`src/rtl/snake_stream_sched.sv`:
```
// snake_stream_sched
//   Segment-memory controller and scheduler for the snake renderer. Owns the
//   snake body ring buffer held in an external single-port RAM (1-cycle read
//   latency), keeps the head pointer and length, and arbitrates the RAM port
//   between move/grow updates and a per-scanline replay stream.
//
// Optional feature macro: SNAKE_SCHED_RESTART_EN
//   defined   : line_start during STREAM aborts and restarts the pass at idx 0
//   undefined : line_start during STREAM is ignored; the pass completes
//   Either way the sticky overrun flag is set.
//
// Ports
//   clk, rst_n            clock, asynchronous active-low reset
//   game_rst_n            synchronous active-low game restart
//   line_start            one-cycle scanline start pulse
//   upd_req/upd_grow      move request (held until upd_ack), grow qualifier
//   upd_x/upd_y/upd_dir   new head segment
//   upd_ack               one-cycle pulse when the update is written
//   mem_addr/we/wdata     RAM port, word = {x[10:6], y[5:2], dir[1:0]}
//   mem_rdata             RAM read data
//   snake_head_x/y        current head position
//   snake_x/y/dir         streamed segment, qualified by snake_valid
//   snake_first/last      streamed segment is head / tail
//   length                current segment count, 1..MAX_LEN
//   full, overrun         sticky status flags
module snake_stream_sched #(
  parameter int unsigned MAX_LEN = 64,
  parameter int unsigned ADDR_W  = 6,
  parameter int unsigned START_X = 4,
  parameter int unsigned START_Y = 7
) (
  input  logic              clk,
  input  logic              rst_n,
  input  logic              game_rst_n,
  input  logic              line_start,
  input  logic              upd_req,
  input  logic              upd_grow,
  input  logic [4:0]        upd_x,
  input  logic [3:0]        upd_y,
  input  logic [1:0]        upd_dir,
  output logic              upd_ack,
  output logic [ADDR_W-1:0] mem_addr,
  output logic              mem_we,
  output logic [10:0]       mem_wdata,
  input  logic [10:0]       mem_rdata,
  output logic [4:0]        snake_head_x,
  output logic [3:0]        snake_head_y,
  output logic [4:0]        snake_x,
  output logic [3:0]        snake_y,
  output logic [1:0]        snake_dir,
  output logic              snake_first,
  output logic              snake_last,
  output logic              snake_valid,
  output logic [ADDR_W:0]   length,
  output logic              full,
  output logic              overrun
);

  typedef enum logic [1:0] {S_INIT, S_IDLE, S_STREAM, S_UPDATE} state_t;

  localparam logic [ADDR_W:0]   LEN_MAX   = (ADDR_W+1)'(MAX_LEN);
  localparam logic [ADDR_W:0]   LEN_ONE   = (ADDR_W+1)'(1);
  localparam logic [ADDR_W-1:0] PTR_ONE   = ADDR_W'(1);
  localparam logic [4:0]        INIT_X    = 5'(START_X);
  localparam logic [3:0]        INIT_Y    = 4'(START_Y);
  localparam logic [10:0]       INIT_WORD = {INIT_X, INIT_Y, 2'b00};

  state_t            state, state_nxt;
  logic [ADDR_W-1:0] head_ptr;
  logic [ADDR_W-1:0] idx, idx_nxt;
  logic              pend;
  logic              is_last;
  logic              restart;

  assign is_last = ({1'b0, idx} == (length - LEN_ONE));

`ifdef SNAKE_SCHED_RESTART_EN
  assign restart = line_start;
`else
  assign restart = 1'b0;
`endif

  // Segment data comes straight from the RAM output register, which lines up
  // with the registered valid/first/last; zeroed when not qualified.
  assign snake_x   = snake_valid ? mem_rdata[10:6] : '0;
  assign snake_y   = snake_valid ? mem_rdata[5:2]  : '0;
  assign snake_dir = snake_valid ? mem_rdata[1:0]  : '0;

  always_comb begin
    state_nxt = state;
    idx_nxt   = idx;
    mem_addr  = '0;
    mem_we    = 1'b0;
    mem_wdata = '0;
    upd_ack   = 1'b0;
    case (state)
      S_INIT: begin
        // No RAM write while the asynchronous reset is still held.
        mem_we    = rst_n;
        mem_wdata = INIT_WORD;
        state_nxt = S_IDLE;
      end
      S_IDLE: begin
        if (line_start || pend) begin
          state_nxt = S_STREAM;
          idx_nxt   = '0;
        end else if (upd_req) begin
          state_nxt = S_UPDATE;
        end
      end
      S_STREAM: begin
        mem_addr = head_ptr - idx;
        if (restart) begin
          idx_nxt = '0;
        end else if (is_last) begin
          state_nxt = S_IDLE;
        end else begin
          idx_nxt = idx + PTR_ONE;
        end
      end
      S_UPDATE: begin
        mem_addr  = head_ptr + PTR_ONE;
        mem_we    = 1'b1;
        mem_wdata = {upd_x, upd_y, upd_dir};
        upd_ack   = 1'b1;
        state_nxt = S_IDLE;
      end
      default: state_nxt = S_INIT;
    endcase
    if (!game_rst_n) begin
      state_nxt = S_INIT;
    end
  end

  always_ff @(posedge clk or negedge rst_n) begin
    if (!rst_n) begin
      state <= S_INIT;
      idx   <= '0;
    end else begin
      state <= state_nxt;
      idx   <= idx_nxt;
    end
  end

  always_ff @(posedge clk or negedge rst_n) begin
    if (!rst_n) begin
      head_ptr     <= '0;
      length       <= LEN_ONE;
      full         <= 1'b0;
      overrun      <= 1'b0;
      pend         <= 1'b0;
      snake_head_x <= INIT_X;
      snake_head_y <= INIT_Y;
      snake_valid  <= 1'b0;
      snake_first  <= 1'b0;
      snake_last   <= 1'b0;
    end else begin
      snake_valid <= (state == S_STREAM) && game_rst_n;
      snake_first <= (state == S_STREAM) && game_rst_n && (idx == '0);
      snake_last  <= (state == S_STREAM) && game_rst_n && is_last && !restart;
      // Game state is cleared both on the restart edge and throughout INIT so
      // the INIT cycle already shows the restarted values.
      if (!game_rst_n || state == S_INIT) begin
        head_ptr     <= '0;
        length       <= LEN_ONE;
        full         <= 1'b0;
        overrun      <= 1'b0;
        pend         <= 1'b0;
        snake_head_x <= INIT_X;
        snake_head_y <= INIT_Y;
      end else begin
        if (state == S_UPDATE) begin
          head_ptr     <= head_ptr + PTR_ONE;
          snake_head_x <= upd_x;
          snake_head_y <= upd_y;
          if (upd_grow) begin
            if (length == LEN_MAX) begin
              full <= 1'b1;
            end else begin
              length <= length + LEN_ONE;
            end
          end
        end
        if (state == S_STREAM && line_start) begin
          overrun <= 1'b1;
        end
        if (state == S_UPDATE && line_start) begin
          pend <= 1'b1;
        end else if (state == S_IDLE) begin
          pend <= 1'b0;
        end
      end
    end
  end

endmodule
```
`config.mk`:
```
export PLATFORM = ihp-sg13g2
export DESIGN_NAME = snake_stream_sched
export DESIGN_NICKNAME = d
export VERILOG_FILES = /design/src/rtl/snake_stream_sched.sv
export SDC_FILE = /design/constraint.sdc
export NUM_CORES = 1
export LEC_CHECK = 0
export ABC_AREA = 1
export BUFFER_PORTS_ARGS = -buffer_cell sg13g2_buf_2
export CORE_UTILIZATION = 40
export DETAILED_ROUTE_END_ITERATION = 8
export PLACE_DENSITY = 0.62
export SLEW_MARGIN = 15
export SYNTH_ARGS = -nofsm -noshare
export SYNTH_HDL_FRONTEND = slang
export SYNTH_SLANG_ARGS = --single-unit
export TNS_END_PERCENT = 20
```
`constraint.sdc`:
```
create_clock -name clk -period 3.8 [get_ports clk]
set_clock_uncertainty 0.05 [all_clocks]
set_input_delay 0.19 -clock clk [delete_from_list [all_inputs] [get_ports clk]]
set_output_delay 0.19 -clock clk [all_outputs]
set_load 0.02 [all_outputs]
```
==> results.toml, run 1 <==
[power_and_ir_drop]
leakagePower_nw = 320.7
ir_worst_vdd_mv = 2.482
power_frac_clock_pct = 17.3
pwr-share-seq_pct = 56.7
swShare_pct = 27.64
power_mw = 1.023
p_sw_mw = 0.2828
powerDensity_mw_per_mm2 = 208.3
p_comb_share_pct = 26.1
internal_power_mw = 0.7401

[floorplanning]
core-area_mm2 = 0.009765
ios = 79
std_cell_rows = 26
die_x_um = 134.9
die_h_um = 134.9
initial_core_util_pct = 40.91
die-area_mm2 = 0.01821
taps = 0

[detailed_routing]
drt-initial-drc-count = 113
drtPass1Iterations = 4
dr_total_vias = 2134
route.detailed.drc = 0
wl_per_cell_um = 20.86
vias_per_cell = 5.256
finalWirelength_mm = 8.471
drtAntennaViolNets = 0

[critical_path]
worst_ep_required_time_ns = 3.56
reg2reg_slack_ns = 2.32
cp_max_fo = 7
worstReg2RegStart = "length[0]"
cp_top_family = "simple AND/OR/NAND/NOR gates"
max_stage_delay_ns = 0.28
arrival_ns = 1.44
cpMostUsedCell = "nand2_1"
crit_type = "flop to output pin"
rr_endpoint = "idx[3]"
critical-path-slowest-cell = "dfrbpq_1"
endpoint_kind = "output pin"
crit_chain = "inv_1, o21ai_1, nand2_1, nand2_1, nand2_1, nand2_1, nand2_1, nand2_1, a21oi_1, o21ai_1, buf_2"
worstRegToRegCells = 12
worst-path-buf-inv = 2
worst_setup_path_start_kind = "flop"

[worst_hold_path]
whs_endpoint = "full"
hp-class = "input port to flop"
holdPathStages = 3
min_from = "upd_grow"

[timing]
period_minus_slack_ns = 1.684
setup_tns_ns = 0
rsz0062_at_grt = "false"
fin_crit_sh_pct = 44.31
slew_headroom_pct = 85.71
tightest_slew_ns = 0.3584
finalMaxSlewViolations = 0
max_freq_mhz = 593.9
finalHoldViolCount = 0
holdWs_ns = 0.09951
setup_viol = 0
drv_fanout = 0

[placement]
placed_cells = 393
globalplace.congestion = 0.5203
hpwl_mm = 7.107
numPortBuffers = 78

[finish]
area_growth_pct = 22.98
final_util_pct = 50.32
final_common_cell = "buf_2"
instances_no_fill = 406
layout_common_cells = "78 x buf_2, 66 x nand2_1, 56 x inv_1, 36 x dfrbpq_1, 28 x nor2_1"
fin_nets = 432
final_layout_size_suffix_gt1_share_pct = 23.89
n_antenna_cell = 0

[clock_tree]
htreeDepth = 3
cts_resized = 0
cts_root_buf = "buf_4"
cts-hold-fix-buffers = 0
clock_path_buffers = 2
clock_latency_ns = 0.22
cts.sinks = 36
path_clk_slew_ns = 0.04
postCtsSetupBuffers = 0
cts-buffers-inserted = 9
cts_tree = "built"

[global_routing]
grt_usage_pct = 6.528
grt_pass1_wl_mm = 13.25
grt_pass1_vias = 2184
grt_max_degree = 9
antenna_found_initial = 0
overflow = 0

[synthesis]
synth_fp_nets = 335
netlist_instances = 307
ys_ff_latch = 36
yosysUniqueCellTypes = 22
ys_seq_area_share_pct = 44.14
syn_area_mm2 = 0.003995
synthFlopType = "dfrbpq_1"
yosysWarnings = 1
synth_area_per_cell_um2 = 13.01

[outcome]
status = "finished, final reports clean"

[job]
maxCapViolCount = 0
-- stage by stage --
stage	cell area (um^2)	setup slack (ns)
6_report	4913	2.116
5_1_grt	4913	1.934
4_1_cts	4913	2.112
3_5_place_dp	4761	2.336
3_3_place_gp	4761	2.386
2_1_floorplan	3995	2.502
-- how the worst max path moves through the flow --
stage	startpoint	to	slack, ns	depth (start not counted)
after floorplan	length[0]	idx[1]	2.50	13
after global placement	idx[0]	mem_addr[5]	2.39	11
after detailed placement	length[0]	idx[1]	2.34	13
after CTS	idx[0]	mem_addr[5]	2.11	11
after global routing	idx[0]	mem_addr[5]	1.93	11
final	idx[0]	mem_addr[5]	2.12	11
-- power groups by stage --
stage | logic [mW] | clock network [mW] | registers, mW
finish | 0.267 | 0.177 | 0.580
global route | 0.300 | 0.197 | 0.583
CTS | 0.271 | 0.182 | 0.579
detailed placement | 0.270 | 0 | 0.585
global placement | 0.264 | 0 | 0.586
floorplan | 0.173 | 0 | 0.581
-- cells in the mapped netlist, types with 2 or more instances --
cell type / instances / area [um^2]
a21oi_1: 24 / 217.7
nor2b_1: 8 / 72.58
buf_1: 6 / 43.55
nor2_1: 28 / 203.2
inv_1: 52 / 283.0
nand2_1: 66 / 479.0
nor3_1: 7 / 63.50
nand3b_1: 2 / 25.40
xnor2_1: 12 / 174.2
nand2_2: 4 / 43.55
dfrbpq_1: 36 / 1764
nand2b_1: 3 / 27.22
nand3_1: 13 / 117.9
nand4_1: 8 / 87.09
nor3_2: 3 / 48.99
a21o_1: 5 / 63.50
o21ai_1: 25 / 226.8
-- state kept, by name, summed over array words and instances, names as in the netlist --
signal,flops
full,1
head_ptr,6
idx,6
length,7
overrun,1
pend,1
snake_first,1
snake_head_x,5
snake_head_y,4
snake_last,1
snake_valid,1
state,2
-- worst min-delay path: stages --
cell and delay [ns]:
buf_2 0.06, nand3_1 0.04, a21oi_1 0.05
-- routing by layer --
layer	share of wire (%)	wire (um)	vias to the layer above	track usage [%]
Metal1	-	-	1202	-
Metal2	52	4370	905	16.00
Metal3	47	3981	27	10.71
Metal4	1.4	119	0	0
Metal5	0	0	-	0
-- cell type report --
| cell class | count | area (um^2) |
|---|---|---|
| clock buffer | 9 | 130.6 |
| clock inverter | 4 | 21.77 |
| fill | 605 | 4852 |
| inverter | 54 | 301.2 |
| multi-input combinational | 211 | 1887 |
| sequential | 36 | 1764 |
| timing repair buffer | 92 | 809.2 |
-- kinds of logic after synthesis --
kind of cell	count (synthesis)	share of synthesized area, %
compound gates	55	12.99
simple gates	143	29.52
flops	36	44.14
xor+xnor	13	4.723
buf+inv	60	8.629
(Power assumes the default switching activity.)
==> inputs of run 2 (changes only) <==
==> constraint.sdc (replaced) <==
create_clock -name clk -period 1.6 [get_ports clk]
set_clock_uncertainty 0.05 [all_clocks]
set_input_delay 0.08 -clock clk [delete_from_list [all_inputs] [get_ports clk]]
set_output_delay 0.08 -clock clk [all_outputs]
set_load 0.02 [all_outputs]
==> results.toml, run 2 (synthesis gave the netlist of run 1 again) <==
[outcome]
status = "finished, final reports clean"

[detailed_routing]
finalWirelength_mm = 8.778
dr_total_vias = 2224
vias_per_cell = 5.346
drtAntennaViolNets = 0
drtPass1Iterations = 4
route.detailed.drc = 0
wl_per_cell_um = 21.10
drt-initial-drc-count = 74

[power_and_ir_drop]
p_sw_mw = 0.6950
power_frac_clock_pct = 17.4
powerDensity_mw_per_mm2 = 494.0
internal_power_mw = 1.787
pwr-share-seq_pct = 55.4
power_mw = 2.483
swShare_pct = 27.99
p_comb_share_pct = 27.2
leakagePower_nw = 312.8
ir_worst_vdd_mv = 12.35

[clock_tree]
path_clk_slew_ns = 0.04
cts_root_buf = "buf_4"
htreeDepth = 3
clock_latency_ns = 0.23
cts-buffers-inserted = 9
cts.sinks = 36
cts_tree = "built"
clock_path_buffers = 2

[critical_path]
endpoint_kind = "flop"
crit_type = "flop to flop"
cpMostUsedCell = "nand2_2"
cp_max_fo = 8
arrival_ns = 1.52
crit_chain = "nor3_2, nand3_1, buf_1, xnor2_1, xnor2_1, nand2_2, nand2_2, nand2_2, o21ai_1"
worst_ep_required_time_ns = 1.65
worst_setup_path_start_kind = "flop"
max_stage_delay_ns = 0.26
critical-path-slowest-cell = "dfrbpq_1"

[timing]
fin_crit_sh_pct = 92.15
tightest_slew_ns = 0.2399
setup_viol = 0
drv_fanout = 0
slew_headroom_pct = 90.43
period_minus_slack_ns = 1.474
finalHoldViolCount = 0
rsz0062_at_grt = "true"
max_freq_mhz = 678.3
finalMaxSlewViolations = 0
setup_ws_ns = 0.1257

[floorplanning]
std_cell_rows = 26
die_x_um = 134.9
ios = 79
die-area_mm2 = 0.01821
taps = 0
core-area_mm2 = 0.009765
die_h_um = 134.9
initial_core_util_pct = 40.91

[finish]
final_util_pct = 51.47
final_layout_size_suffix_gt1_share_pct = 25.24
reg.largest.list = "length (7), head_ptr (6), idx (6)"
fin_nets = 442
n_antenna_cell = 0
area_growth_pct = 25.79
top_register = "length"
layout_common_cells = "78 x buf_2, 62 x nand2_1, 56 x inv_1, 32 x dfrbpq_1, 28 x nor2_1"
fillers = 609
largest_reg_flops = 7
final_common_cell = "buf_2"

[placement]
numPortBuffers = 78
globalplace.congestion = 0.5191
dp_slack_ns = 0.1529
hpwl_mm = 7.060

[global_routing]
antenna_found_initial = 0
grt_pass1_wl_mm = 13.77
grt_pass1_vias = 2286
grt_max_degree = 9
overflow = 0
grt_usage_pct = 6.794

[worst_hold_path]
hp-class = "input port to flop"

[job]
maxCapViolCount = 0
-- run 2: cell types whose count changed in the layout (fill, tap and decap cells not counted), sizes merged --
cell / delta
buf: +8
dlygate4sd3: +2
-- run 2: metrics by stage --
step / setup TNS [ns] / area, um^2 / hold WS, ns / cells
after global placement: 0 / 4776 / 0.2269 / 395
after global routing: -0.04938 / 5026 / 0.004988 / 416
after CTS: 0 / 4944 / 0.002533 / 409
after detailed placement: 0 / 4776 / 0.2251 / 395
after floorplan: 0 / 3995 / 0.1270 / 307
final: 0 / 5026 / 0.007035 / 416
-- run 2: per-layer routing --
layer	GRT usage [%]	vias to the layer above	routed length (um)
Metal5	0	-	0
Metal4	0	0	70
Metal3	10.89	14	4154
Metal2	16.99	991	4554
Metal1	-	1219	-
-- run 2: critical path: cells and delay by family (launching register included) --
| family | cells | cell delay [ns] |
|---|---|---|
| and+or+nand+nor | 5 | 0.61 |
| DFF | 1 | 0.26 |
| xor gates and xnor gates | 2 | 0.19 |
| AOI/OAI and AO/OA | 1 | 0.11 |
| buffers and inverters | 1 | 0.10 |
-- run 2: area by class of cell --
type,instances,area [um^2],area share (%)
timing repair buffer,102,899.9,17.91
clock inverter,4,21.77,0.4332
multi-input combinational,211,1901,37.83
sequential,36,1771,35.23
clock buffer,9,130.6,2.599
inverter,54,301.2,5.993
-- run 2: path summary, 6_finish.rpt --
kind | start | to | slack [ns] | cells past startpoint
setup / recovery | length[2] | idx[3] | 0.13 | 9
min in group asynchronous | rst_n | idx[4] | 0.03 | 1
hold reg to reg | overrun | overrun | 0.24 | 2
max in group asynchronous | rst_n | overrun | 1.17 | 2
hold / removal | game_rst_n | pend | 0.007 | 3
setup reg to reg | length[2] | idx[3] | 0.13 | 9
-- run 2: timing repair --
action                                  CTS  global route
setup buffers                             0             6
endpoints found under the setup margin    0            12
resized for setup                         0             8
hold endpoints to repair                  1             2
hold buffers                              1             1
-- run 2: power groups by stage --
stage	Combinational, mW	Clock, mW	Sequential, mW
floorplan	0.412	0	1.38
global placement	0.632	0	1.39
detailed placement	0.642	0	1.39
CTS	0.647	0.445	1.37
global route	0.755	0.485	1.38
finish	0.676	0.431	1.38
==> inputs of run 3 (changes only) <==
--- a/config.mk
+++ b/config.mk
@@ -7,6 +7,7 @@
 export LEC_CHECK = 0
 export ABC_AREA = 1
 export BUFFER_PORTS_ARGS = -buffer_cell sg13g2_buf_2
+export CORE_MARGIN = 25
 export CORE_UTILIZATION = 40
 export DETAILED_ROUTE_END_ITERATION = 8
 export PLACE_DENSITY = 0.62
==> results.toml, run 3 (synthesis gave the netlist of run 1 again) <==
[critical_path]
worst_ep_required_time_ns = 1.47
critical-path-slowest-cell = "dfrbpq_1"
arrival_ns = 1.34
worstReg2RegStart = "length[2]"
worstRegToRegCells = 11
max_stage_delay_ns = 0.24
endpoint_kind = "output pin"
cp_max_fo = 7
reg2reg_slack_ns = 0.15
crit_type = "flop to output pin"
rr_endpoint = "idx[3]"
worst_setup_path_start_kind = "flop"
crit_chain = "nand2_1, inv_1, buf_1, a21o_1, buf_2"

[finish]
final_layout_size_suffix_gt1_share_pct = 25.54
finalInstanceArea_mm2 = 0.005019
n_antenna_cell = 0
final_util_pct = 51.39
reg.largest.list = "length (7), head_ptr (6), idx (6)"
largest_reg_flops = 7
instances_no_fill = 415
layout_common_cells = "80 x buf_2, 63 x nand2_1, 56 x inv_1, 32 x dfrbpq_1, 28 x nor2_1"
fin_nets = 441
final_common_cell = "buf_2"
area_growth_pct = 25.61
top_register = "length"

[timing]
drv_fanout = 0
slew_headroom_pct = 91.22
period_minus_slack_ns = 1.474
finalMaxSlewViolations = 0
fin_crit_sh_pct = 92.12
max_freq_mhz = 678.4
rsz0062_at_grt = "true"
setup_tns_ns = 0
setup_viol = 0
finalHoldViolCount = 0
tightest_slew_ns = 0.2203

[placement]
globalplace.congestion = 0.6070
placed_cells = 395
numPortBuffers = 78
post_dp_cell_area_mm2 = 0.004777
hpwl_mm = 7.690

[clock_tree]
cts-buffers-inserted = 9
cts_tree = "built"
path_clk_slew_ns = 0.04
htreeDepth = 3
cts_root_buf = "buf_4"
cts.sinks = 36
clock_latency_ns = 0.23
clock_path_buffers = 2

[detailed_routing]
finalWirelength_mm = 9.298
route.detailed.drc = 0
wl_per_cell_um = 22.40
drt-initial-drc-count = 110
vias_per_cell = 5.400
drtAntennaViolNets = 0
drtPass1Iterations = 4
dr_total_vias = 2241

[floorplanning]
std_cell_rows = 26
taps = 0
die-area_mm2 = 0.02248
die_h_um = 149.9
die_x_um = 149.9
ios = 79
initial_core_util_pct = 40.91
core-area_mm2 = 0.009765

[worst_hold_path]
holdPathStages = 3
hp-class = "input port to flop"
min_from = "line_start"
whs_endpoint = "overrun"

[global_routing]
grt_pass1_vias = 2251
overflow = 0
grt_max_degree = 9
grt_pass1_wl_mm = 13.98
grt_usage_pct = 5.664
antenna_found_initial = 0

[power_and_ir_drop]
power_mw = 2.494
ir_worst_vdd_mv = 5.488
leakagePower_nw = 315.1
powerDensity_mw_per_mm2 = 497.0

[outcome]
status = "finished, final reports clean"

[job]
maxCapViolCount = 0
==> run 3: cell count changes in the layout (fill, tap and decap cells not counted), sizes merged <==
cell	change
buf	-1
==> run 3: worst max path at each step <==
| stage | start | endpoint | slack [ns] |
|---|---|---|---|
| 2_1_floorplan | length[0] | idx[1] | 0.30 |
| 3_3_place_gp | length[0] | idx[1] | 0.22 |
| 3_5_place_dp | length[0] | idx[3] | 0.14 |
| 4_1_cts | idx[0] | mem_addr[5] | 0.02 |
| 5_1_grt | head_ptr[1] | mem_addr[5] | -0.003 |
| 6_report | state[0] | mem_wdata[2] | 0.13 |
==> run 3: layer usage <==
| metal | routed length (um) | vias up | GRT usage (%) |
|---|---|---|---|
| Metal1 | - | 1213 | - |
| Metal2 | 4609 | 994 | 13.43 |
| Metal3 | 4537 | 34 | 9.617 |
| Metal4 | 151 | 0 | 0 |
| Metal5 | 0 | - | 0 |
==> run 3: power by group <==
| group | switching, mW | total [mW] | internal [mW] |
|---|---|---|---|
| logic | 0.440 | 0.696 | 0.256 |
| registers | 0.0448 | 1.36 | 1.32 |
| clock network | 0.219 | 0.433 | 0.214 |
==> run 3: critical path: cells and delay by family (launching register included) <==
family	cells	cell delay, ns
buffers and inverters	3	0.49
flip-flops	1	0.24
AND/OR/NAND/NOR	1	0.23
AO/OA/AOI/OAI	1	0.15
==> run 3: metrics by stage <==
stage / worst slack [ns] / hold slack (ns)
6_report: 0.1260 / 0.01819
5_1_grt: -0.003395 / 0.008918
4_1_cts: 0.01666 / 0.005477
3_5_place_dp: 0.1402 / 0.2268
3_3_place_gp: 0.2172 / 0.2202
2_1_floorplan: 0.3025 / 0.1270
==> run 3: what timing repair did <==
item,in CTS,in global routing
setup buffers,0,5
endpoints found under the hold margin,2,0
hold buffers,2,0
gates resized for setup,0,7
setup endpoints to repair,0,7
==> run 3: layout make-up <==
type / instances / area, um^2
Clock inverter: 4 / 21.77
Timing Repair Buffer: 101 / 896.3
Sequential cell: 36 / 1771
Fill cell: 601 / 4746
Multi-Input combinational cell: 211 / 1898
Inverter: 54 / 301.2
Clock buffer: 9 / 130.6
